## config.mk

```make
export PLATFORM = asap7
export DESIGN_NAME = from_dec_flat
export DESIGN_NICKNAME = d
export VERILOG_FILES = /design/src/rtl/from_dec_if.sv /design/src/rtl/from_dec.sv /design/src/flat_wrapper.sv
export SDC_FILE = /design/constraint.sdc
export NUM_CORES = 1
export LEC_CHECK = 0
export BUFFER_PORTS_ARGS = -buffer_cell BUFx2_ASAP7_75t_R
export CORE_MARGIN = 1.2
export CORE_UTILIZATION = 25
export CORNER = TC
export CTS_CLUSTER_SIZE = 8
export DETAILED_ROUTE_END_ITERATION = 10
export GPL_TIMING_DRIVEN = 0
export PLACE_DENSITY_LB_ADDON = 0.3
export SLEW_MARGIN = 20
export SYNTH_ARGS = -nofsm -noshare
export SYNTH_HDL_FRONTEND = slang
export SYNTH_SLANG_ARGS = --single-unit
```

## constraint.sdc

```tcl
# times in ps, capacitances in fF
create_clock -name clk -period 270 [get_ports clk]
set_input_delay 54 -clock clk [delete_from_list [all_inputs] [get_ports clk]]
set_output_delay 54 -clock clk [all_outputs]
set_load 0.5 [all_outputs]
```

## src/rtl/from_dec_if.sv

```systemverilog
// Handshake and data bundle for the ASCII-decimal to binary converter.
// The master drives the four digit characters; the slave returns the result.
interface from_dec_if;
  logic        in_valid;
  logic        in_ready;
  logic [7:0]  thousands;
  logic [7:0]  hundreds;
  logic [7:0]  tens;
  logic [7:0]  units;
  logic [13:0] value;
  logic        out_valid;
  logic        err;
  logic        ovf;

  modport master (
    output in_valid, thousands, hundreds, tens, units,
    input  in_ready, value, out_valid, err, ovf
  );

  modport slave (
    input  in_valid, thousands, hundreds, tens, units,
    output in_ready, value, out_valid, err, ovf
  );
endinterface

```

## src/rtl/from_dec.sv

```systemverilog
// Four ASCII decimal digits to 14-bit binary using sequential reverse double-dabble.
// Optional macro RANGE_CHECK_EN clamps results above MAX_VALUE and raises ovf.
module from_dec #(
  parameter int MAX_VALUE = 4095
) (
  input logic   clk,
  input logic   rstn,
  from_dec_if.slave bus
);

  if (MAX_VALUE < 0 || MAX_VALUE > 9999) begin : g_bad_max
    $error("from_dec: MAX_VALUE must lie in 0..9999");
  end

  typedef enum logic [2:0] {IDLE, CHECK, SHIFT, ADJUST, DONE} state_t;

  state_t      state;
  logic [7:0]  th_q;
  logic [7:0]  hu_q;
  logic [7:0]  te_q;
  logic [7:0]  un_q;
  logic [15:0] bcd;
  logic [13:0] bin;
  logic [3:0]  step;
  logic        err_flag;
  logic        digits_ok;
  logic [15:0] bcd_adj;

  function automatic logic is_digit(input logic [7:0] c);
    return (c >= 8'h30) && (c <= 8'h39);
  endfunction

  function automatic logic [3:0] fix_nibble(input logic [3:0] n);
    return (n >= 4'd8) ? n - 4'd3 : n;
  endfunction

  always_comb begin
    digits_ok = is_digit(th_q) && is_digit(hu_q) && is_digit(te_q) && is_digit(un_q);
    bcd_adj   = {fix_nibble(bcd[15:12]), fix_nibble(bcd[11:8]),
                 fix_nibble(bcd[7:4]),   fix_nibble(bcd[3:0])};
  end

  assign bus.in_ready = (state == IDLE);

`ifndef RANGE_CHECK_EN
  assign bus.ovf = 1'b0;
`endif

  always_ff @(posedge clk) begin
    if (!rstn) begin
      state         <= IDLE;
      th_q          <= '0;
      hu_q          <= '0;
      te_q          <= '0;
      un_q          <= '0;
      bcd           <= '0;
      bin           <= '0;
      step          <= '0;
      err_flag      <= 1'b0;
      bus.value     <= '0;
      bus.out_valid <= 1'b0;
      bus.err       <= 1'b0;
`ifdef RANGE_CHECK_EN
      bus.ovf       <= 1'b0;
`endif
    end else begin
      bus.out_valid <= 1'b0;
      case (state)
        IDLE: begin
          if (bus.in_valid) begin
            th_q  <= bus.thousands;
            hu_q  <= bus.hundreds;
            te_q  <= bus.tens;
            un_q  <= bus.units;
            state <= CHECK;
          end
        end
        CHECK: begin
          bin  <= '0;
          step <= '0;
          if (!digits_ok) begin
            err_flag <= 1'b1;
            state    <= DONE;
          end else begin
            // For '0'..'9' the low nibble of the character is the digit itself.
            err_flag <= 1'b0;
            bcd      <= {th_q[3:0], hu_q[3:0], te_q[3:0], un_q[3:0]};
            state    <= SHIFT;
          end
        end
        SHIFT: begin
          {bcd, bin} <= {1'b0, bcd, bin[13:1]};
          state      <= ADJUST;
        end
        ADJUST: begin
          bcd <= bcd_adj;
          if (step == 4'd13) begin
            state <= DONE;
          end else begin
            step  <= step + 4'd1;
            state <= SHIFT;
          end
        end
        DONE: begin
          bus.out_valid <= 1'b1;
          bus.err       <= err_flag;
`ifdef RANGE_CHECK_EN
          if (!err_flag && (bin > 14'(MAX_VALUE))) begin
            bus.value <= 14'(MAX_VALUE);
            bus.ovf   <= 1'b1;
          end else begin
            bus.value <= bin;
            bus.ovf   <= 1'b0;
          end
`else
          bus.value <= bin;
`endif
          state <= IDLE;
        end
        default: state <= IDLE;
      endcase
    end
  end

endmodule
```

## src/flat_wrapper.sv

```systemverilog
// flat-port wrapper written by rule: the top's interface ports become plain ports
module from_dec_flat 
#(
  parameter int MAX_VALUE = 4095
)
  (clk, rstn, bus_in_valid, bus_thousands, bus_hundreds, bus_tens, bus_units, bus_in_ready, bus_value, bus_out_valid, bus_err, bus_ovf);
  from_dec_if bus_i ();
  input logic clk;
  input logic rstn;
  input wire logic [$bits(bus_i.in_valid)-1:0] bus_in_valid;
  input wire logic [$bits(bus_i.thousands)-1:0] bus_thousands;
  input wire logic [$bits(bus_i.hundreds)-1:0] bus_hundreds;
  input wire logic [$bits(bus_i.tens)-1:0] bus_tens;
  input wire logic [$bits(bus_i.units)-1:0] bus_units;
  output wire logic [$bits(bus_i.in_ready)-1:0] bus_in_ready;
  output wire logic [$bits(bus_i.value)-1:0] bus_value;
  output wire logic [$bits(bus_i.out_valid)-1:0] bus_out_valid;
  output wire logic [$bits(bus_i.err)-1:0] bus_err;
  output wire logic [$bits(bus_i.ovf)-1:0] bus_ovf;
  assign bus_i.in_valid = bus_in_valid;
  assign bus_i.thousands = bus_thousands;
  assign bus_i.hundreds = bus_hundreds;
  assign bus_i.tens = bus_tens;
  assign bus_i.units = bus_units;
  assign bus_in_ready = bus_i.in_ready;
  assign bus_value = bus_i.value;
  assign bus_out_valid = bus_i.out_valid;
  assign bus_err = bus_i.err;
  assign bus_ovf = bus_i.ovf;
  from_dec #(.MAX_VALUE(MAX_VALUE)) u_core (.clk(clk), .rstn(rstn), .bus(bus_i));
endmodule
```

==> reports/metrics.csv, run 1 <==
metric,value,unit
wl_m2,668,um
routedWlPerCell,2.24,um
crit_path_end_kind,flip-flop,
dr_wl_m4,126,um
rows,58,
worstPathRequired,322,ps
cts_made_buffers,9,
synthAdderAreaFrac,0,%
dieWidth,18.3,um
yosys.area_share.simple,17.4,%
place_congestion,0.546,
synth_nets,525,
power_density,11800,nW/um^2
worstMarginPinSlew,71.1,ps
htree_levels,3,
cts_tree,built,
maxCapViolations,0,
total_power,0.894,mW
dr_total_vias,4854,
wirelength,1560,um
grt_pass1_wl,2360,um
yosysMostFrequentCell,DFFHQNx1,
ys_seq_area_share,39.8,%
syn_area_per_cell,0.129,um^2
synthXorXnorAreaFrac,1.78,%
vias_per_cell,6.94,
synth_top_cells_by_area,"DFFHQNx1 (40%), OA211x2 (12%), AO21x1 (8.2%)",
synth_top_cell_by_area,DFFHQNx1,
grt.overflow.total,0,
wl_m3,728,um
hold_ws,13.0,ps
nets,613,
path_max_fanout,10,
skew,4.92,ps
dr.pass1.iters,4,
finalWorstSetupSlack,-15.5,ps
clkTransAtPathRegs,29,ps
cp_data_arrival_time,337,ps
clock_latency,68,ps
report.final.hold_viol_count,0,
synth_compound_area_share,32.6,%
maxSlewHeadroom,77.8,%
synth_comb_area_leader,compound AO/OA/AOI/OAI gates,
max_freq,3500,MHz
hold_buffers,0,
synth_commonest_cells,"DFFHQNx1 (86), OA211x2 (66), AO21x1 (59), INVx1 (51), NAND2x1 (40)",
synth-async-reset-ratio,0,%
ys.flop_type,DFFHQNx1,
cp-start-kind,flip-flop,
instances_no_fill,699,
peakVddDrop,3030,uV
criticalPathCategory,flip-flop to flip-flop,
yosysUniqueCellTypes,30,
cts_buffer_depth,2,
setup-violations-final,13,
hpwl,1100,um
fin_crit_sh,106,%
ys_warn_count,1,
ys_seq_elements,86,
numClockSinks,86,
port_buffers,51,
fill_cells,1140,
leakage,72.5,nW
post-route-util,30.5,%
die_area,334,um^2
layout-drive-gt1-share,44.8,%
grt_max_degree,16,
cts-root-buf,BUFx4,
ant_nets,0,
place_inst,657,
violations,setup timing,
die_y,18.3,um
diodes,0,
outcome,"complete, but fails checks",
rsz0062_at_grt,true,
synth_area,63.1,um^2
hold_class,input port to flip-flop,
grt_pass1_vias,4429,
grt.total_usage,5.49,%
finalMaxSlewViolations,0,
core_area,248,um^2
start_util,25.5,%
area_growth_syn_to_layout,19.9,%
post-route-drc-count,0,
min_period,286,ps
syn_inst,490,
synth.top_cell.area_share,39.8,%
ioPinCount,53,
drt_iter0_markers,136,
kinds of logic after synthesis:
group / Yosys count
AO/OA/AOI/OAI: 185
XOR/XNOR: 7
buffers and inverters: 89
flip-flops: 86
other: 1
AND/OR/NAND/NOR: 122
stage by stage:
stage | TNS [ps] | instance area (um^2) | setup WS, ps
floorplan | -15.2 | 63.1 | -3.80
global placement | -537 | 70.2 | -24.3
detailed placement | -584 | 70.2 | -27.1
CTS | -87.7 | 74.8 | -14.4
global route | -203 | 75.6 | -24.2
finish | -94.7 | 75.6 | -15.5
sequential cells by signal, summed over array words and instances, names as in the netlist:
signal,cells
u_core.err_flag,1
u_core.te_q,8
u_core.hu_q,8
u_core.bus.value,14
u_core.bcd,16
u_core.state,3
u_core.bus.err,1
u_core.th_q,8
u_core.bin,14
u_core.un_q,8
u_core.step,4
u_core.bus.out_valid,1
path summary, 6_finish.rpt:
kind                                  startpoint              to  slack, ps  cells after the start
worst max register to register    u_core.th_q[2]   u_core.bcd[1]        -16                      7
worst min register to register     u_core.bin[0]   u_core.bin[0]         72                      2
worst min-delay path            bus_thousands[3]  u_core.th_q[3]         13                      2
worst max-delay path              u_core.th_q[2]   u_core.bcd[1]        -16                      7
final cells by class:
| type | instances | area (um^2) | share of cell area [%] |
|---|---|---|---|
| Multi-Input combinational cell | 314 | 32.9 | 43.5 |
| Sequential cell | 86 | 25.1 | 33.2 |
| Inverter | 51 | 2.25 | 2.97 |
| Tie cell | 1 | 0.0437 | 0.0579 |
| Buffer | 38 | 3.35 | 4.44 |
| Clock buffer | 13 | 2.20 | 2.91 |
| Clock inverter | 3 | 0.292 | 0.386 |
| Tap cell | 116 | 3.38 | 4.48 |
| Timing Repair Buffer | 77 | 6.07 | 8.02 |
layer usage:
metal / global-route usage [%] / share of wire [%] / vias to the layer above
M7: 0 / 0 / -
M6: 0 / 0 / 0
M5: 1.51 / 2.6 / 0
M4: 1.79 / 8.1 / 51
M3: 10.5 / 47 / 260
M2: 13.0 / 43 / 2637
M1: - / - / 1906
cells in the final DEF, fill, tap and decap left out, types with 3 or more instances in the layout:
master     n
DFFHQNx1  85
BUFx2     80
OA211x2   66
AO21x1    59
INVx1     50
NAND2x1   38
AND2x2    33
BUFx3     28
OAI22x1   15
OR3x1     13
OA21x2    12
AOI21x1   10
NOR2x1    10
BUFx4      9
OR4x1      8
OAI21x1    8
BUFx6f     6
AND3x1     6
XNOR2x2    5
AOI211x1   4
AND4x1     4
AO32x1     4
AO221x2    3
AO221x1    3
worst max-delay path, cell delays in order (launching register included):
cell,delay [ps]
DFFHQNx1,69
AOI21x1,14
OR4x2,45
OR4x1,43
BUFx6f,25
BUFx12f,22
OA211x2,33
AOI211x1,15
power by group:
part | leakage, nW | switching, mW | internal (mW) | total (mW)
clock | 3.48 | 0.141 | 0.171 | 0.311
combinational | 49.9 | 0.0802 | 0.0867 | 0.167
sequential | 19.2 | 0.0131 | 0.403 | 0.416
repair_timing:
action	CTS	global route
setup buffers	19	7
gates cloned	0	1
endpoints found under the hold margin	0	0
setup endpoints to repair	61	37
gates resized for setup	13	7
pin swaps	0	8
No activity file was read; power rests on OpenSTA's default activity.
==> inputs of run 2 (changes only) <==
Settings changed: CELL_PAD_IN_SITES_DETAIL_PLACEMENT from default to 2, CELL_PAD_IN_SITES_GLOBAL_PLACEMENT from default to 2.
Clock period 270 ps to 370 ps, I/O delays scaled along.
==> run 2 against run 1 <==
  * Sequential share of layout area rose by 1.5 points
  * Register-to-register slack improved by 84 ps
  * Non-clock buffer count fell by 26
  * Global-route usage rose by 0.68 points
  * Core utilization fell by 1.3 points
  * Final area fell by 4.3%
  * Critical path depth fell by 3
  * First-iteration DRC count rose by 8.1%
  * Worst setup slack improved by 41 ps
  * Flip-flop and latch count did not move
  * Hold slack improved by 20 ps
  * The run now ends clean
  * Critical path type is now flip-flop to output port
  * Highest routed layer unchanged
  * Sequential power fell by 26%
==> reports/metrics.csv, run 2 (same netlist as run 1, synthesis figures left out) <==
metric,value,unit
crit_family,buffers and inverters,
numClockSinks,86,
dr_total_vias,4753,
rsz0062_at_grt,false,
setup-violations-final,0,
cts_made_buffers,9,
p_int,0.431,mW
power_frac_seq,50.7,%
worst-path-buf-inv,3,
crit_path_end_kind,output port,
total_power,0.604,mW
reg_top3,"u_core.bcd x16, u_core.bin x14, u_core.bus.value x14",
die_area,334,um^2
final_common_cell,BUFx2,
area_growth_syn_to_layout,14.7,%
netSwitchingFraction,28.5,%
grt_pass1_vias,4658,
worstPathRequired,296,ps
top_register,u_core.bcd,
grt_max_degree,16,
criticalPathCategory,flip-flop to output port,
cts-resized-gates,0,
routedWlPerCell,2.49,um
dp_slack,70.4,ps
path_max_fanout,10,
start_util,25.5,%
port_buffers,51,
peakVddDrop,1910,uV
cts_tree,built,
path_common_cell,BUFx2,
cts_buffer_depth,2,
rows,58,
wirelength,1680,um
min_period,344,ps
post-route-util,29.2,%
switchingPower,0.172,mW
vias_per_cell,7.06,
worstMarginPinSlew,93.4,ps
die_y,18.3,um
pwr-share-clk,31.9,%
hpwl,1220,um
clock_latency,68,ps
cp_data_arrival_time,270,ps
mostFrequentLayoutCells,"BUFx2 (88), DFFHQNx1 (86), OA211x2 (66)",
layout-drive-gt1-share,41.3,%
place_congestion,0.542,
combPwrFrac,17.4,%
hold_ws,33.5,ps
maxCapViolations,0,
clkTransAtPathRegs,30,ps
nets,587,
cp-start-kind,flip-flop,
tns,0,ps
diodes,0,
grt_pass1_wl,2610,um
ioPinCount,53,
maxSlewHeadroom,70.8,%
dr.pass1.iters,4,
fill_cells,1351,
worstPathCellList,BUFx2 -> AND3x1 -> BUFx2 -> BUFx2,
hold_buffers,0,
htree_levels,3,
post-route-drc-count,0,
cts_setup_buffers,0,
cts-root-buf,BUFx4,
core_area,248,um^2
outcome,finished clean,
fin_crit_sh,93.1,%
largest_register_ffs,16,
cpPeakStageDelay,58,ps
finalMaxSlewViolations,0,
power_density,8340,nW/um^2
report.final.hold_viol_count,0,
hold_class,input port to flip-flop,
ant_nets,0,
max_freq,2900,MHz
grt.total_usage,6.17,%
drt_iter0_markers,147,
grt.overflow.total,0,
leakage,66.2,nW
finalWorstSetupSlack,25.5,ps
dieWidth,18.3,um
skew,5.47,ps
cp_slowest_cell,DFFHQNx1,
[run 2: worst reg2reg max path, stage delays in order (launching register included)]
cell and delay, ps:
DFFHQNx1 79, AOI21x1 17, OR4x2 46, OR4x1 42, BUFx6f 24, BUFx12f 27, OA211x2 35, AOI211x1 16
[run 2: stage by stage]
step / cells / area [um^2]
after floorplan: 490 / 63.1
after global placement: 657 / 70.2
after detailed placement: 657 / 70.2
after CTS: 673 / 72.3
after global routing: 673 / 72.3
final: 673 / 72.3
[run 2: final timing paths]
check,startpoint,end,slack [ps],cells after the start
max,u_core.state[2],bus_in_ready,26,4
min,bus_units[5],u_core.un_q[5],33,2
max reg2reg,u_core.th_q[3],u_core.bcd[1],69,7
min reg2reg,u_core.bin[0],u_core.bin[0],73,2
[run 2: routing by layer]
metal / GRT usage, % / wire length [um] / share of wire, % / vias up
M1: - / - / - / 1854
M2: 14.9 / 763 / 45 / 2693
M7: 0 / 0 / 0 / -
M5: 1.89 / 43 / 2.6 / 0
M6: 0 / 0 / 0 / 0
M3: 11.9 / 781 / 47 / 165
M4: 1.37 / 88 / 5.2 / 41
[run 2: power groups by stage]
| stage | Combinational [mW] | Clock, mW | Sequential [mW] |
|---|---|---|---|
| 6_report | 0.105 | 0.193 | 0.306 |
| 2_1_floorplan | 0.0824 | 0 | 0.316 |
| 3_3_place_gp | 0.105 | 0 | 0.318 |
| 4_1_cts | 0.106 | 0.197 | 0.306 |
| 5_1_grt | 0.112 | 0.205 | 0.307 |
| 3_5_place_dp | 0.106 | 0 | 0.318 |
[run 2: area by class of cell]
type / count / area (um^2) / area share (%)
clock inverter: 4 / 0.642 / 0.887
sequential: 86 / 25.1 / 34.7
inverter: 51 / 2.23 / 3.08
clock buffer: 12 / 1.55 / 2.14
timing repair buffer: 51 / 3.72 / 5.14
buffer: 38 / 3.03 / 4.19
tie: 1 / 0.0437 / 0.0605
multi-input combinational: 314 / 32.7 / 45.2
tap: 116 / 3.38 / 4.68
==> inputs of run 3 (changes only) <==
Settings changed: CELL_PAD_IN_SITES_DETAIL_PLACEMENT 2 to default, CELL_PAD_IN_SITES_GLOBAL_PLACEMENT 2 to default.
==> run 3 against run 2 <==
  * First-iteration DRC count is 8.2% higher
  * Clock power up 9%
  * Combinational power barely moved
  * Non-clock buffer count unchanged
  * Die area is the same
  * Clock skew is 0.93 ps lower
  * Core utilization is essentially flat
  * Total power grew 2.7%
  * Hold slack better by 1.7 ps
  * Clock-buffer cell count increased by 2
  * Wire length decreased by 8.8%
  * Largest cell class unchanged
  * Highest routed layer unchanged
==> reports/metrics.csv, run 3 (same netlist as run 1, synthesis figures left out) <==
metric,value,unit
min_period,344,ps
fill_cells,1174,
clkTransAtPathRegs,27,ps
fin_crit_sh,92.8,%
hold_class,input port to flip-flop,
cp_data_arrival_time,270,ps
leakage,66.7,nW
wl_m3,719,um
path_max_fanout,10,
start_util,25.5,%
nets,587,
setup-violations-final,0,
multi_input_area,32.7,um^2
layout-drive-gt1-share,41.3,%
vias_per_cell,7.02,
routedWlPerCell,2.27,um
dp_slack,72.3,ps
core_area,248,um^2
final_common_cell,BUFx2,
skew,4.55,ps
grt_pass1_wl,2360,um
hold_buffers,0,
wirelength,1530,um
ioPinCount,53,
cts-root-buf,BUFx4,
htree_levels,3,
crit_path_end_kind,output port,
mostFrequentLayoutCells,"BUFx2 (88), DFFHQNx1 (86), OA211x2 (66)",
hpwl,1110,um
maxSlewHeadroom,71.6,%
max_freq,2910,MHz
top_register,u_core.bcd,
finalMaxSlewViolations,0,
numClockSinks,86,
post-route-util,29.2,%
die_area,334,um^2
rows,58,
post-route-drc-count,0,
dr_wl_m4,132,um
outcome,finished clean,
report.final.hold_viol_count,0,
rsz0062_at_grt,false,
dr.pass1.iters,4,
finalWorstSetupSlack,26.5,ps
largest_register_ffs,16,
ant_nets,0,
reg_top3,"u_core.bcd x16, u_core.bin x14, u_core.bus.value x14",
maxCapViolations,0,
grt_pass1_vias,4457,
cp-start-kind,flip-flop,
grt.overflow.total,0,
dr_total_vias,4722,
peakVddDrop,1940,uV
diodes,0,
criticalPathCategory,flip-flop to output port,
area_growth_syn_to_layout,14.8,%
port_buffers,51,
hold_ws,35.2,ps
dieWidth,18.3,um
tns,0,ps
cts_made_buffers,9,
worstMarginPinSlew,90.8,ps
layout.area.seq,25.1,um^2
die_y,18.3,um
clock_latency,67,ps
worstPathRequired,296,ps
power_density,8560,nW/um^2
place_congestion,0.555,
cts-resized-gates,0,
cts_buffer_depth,2,
cts_tree,built,
wl_m2,634,um
grt.total_usage,5.54,%
drt_iter0_markers,159,
cts_setup_buffers,0,
grt_max_degree,15,
[run 3: changes by cell type in the layout (fill, tap and decap cells not counted), sizes merged]
cell / change
INV: -1
CKINVDC: -1
BUF: +2
[run 3: layer usage]
metal  global-route usage (%)  part of all wire [%]
M2                       12.5                    41
M5                       1.84                   2.7
M7                          0                     0
M3                       10.6                    47
M4                       2.17                   8.6
M6                          0                     0
[run 3: worst max-delay path: stages, from the launching register on]
cell and delay (ps):
DFFHQNx1 58, BUFx2 36, AND3x1 42, BUFx2 39
BUFx2 25
[run 3: power breakdown]
group	switching, mW	internal (mW)	total [mW]
clock	0.0996	0.110	0.210
sequential	0.0121	0.294	0.306
combinational	0.0522	0.0518	0.104
total	0.164	0.456	0.620
[run 3: per-stage QoR]
stage	cells	area, um^2	power [mW]
2_1_floorplan	490	63.1	0.398
3_3_place_gp	657	70.2	0.422
3_5_place_dp	657	70.2	0.423
4_1_cts	673	72.4	0.624
5_1_grt	673	72.4	0.638
6_report	673	72.4	0.620
[run 3: path summary, 6_finish.rpt]
path         cells past startpoint              to       startpoint  slack, ps
max                              4    bus_in_ready  u_core.state[2]         26
min                              2  u_core.un_q[5]     bus_units[5]         35
max reg2reg                      7   u_core.bcd[5]   u_core.th_q[3]         71
min reg2reg                      2   u_core.bin[0]    u_core.bin[0]         72
[run 3: area by class of cell]
| cell class | count | share of cell area (%) |
|---|---|---|
| flip-flops and latches | 86 | 34.6 |
| clock inverters | 2 | 0.262 |
| multi-input cells | 314 | 45.1 |
| tie cells | 1 | 0.0604 |
| plain buffers | 38 | 4.19 |
| repair buffers | 51 | 5.14 |
| clock buffers | 14 | 2.82 |
| well taps | 116 | 4.67 |
| inverters | 51 | 3.08 |
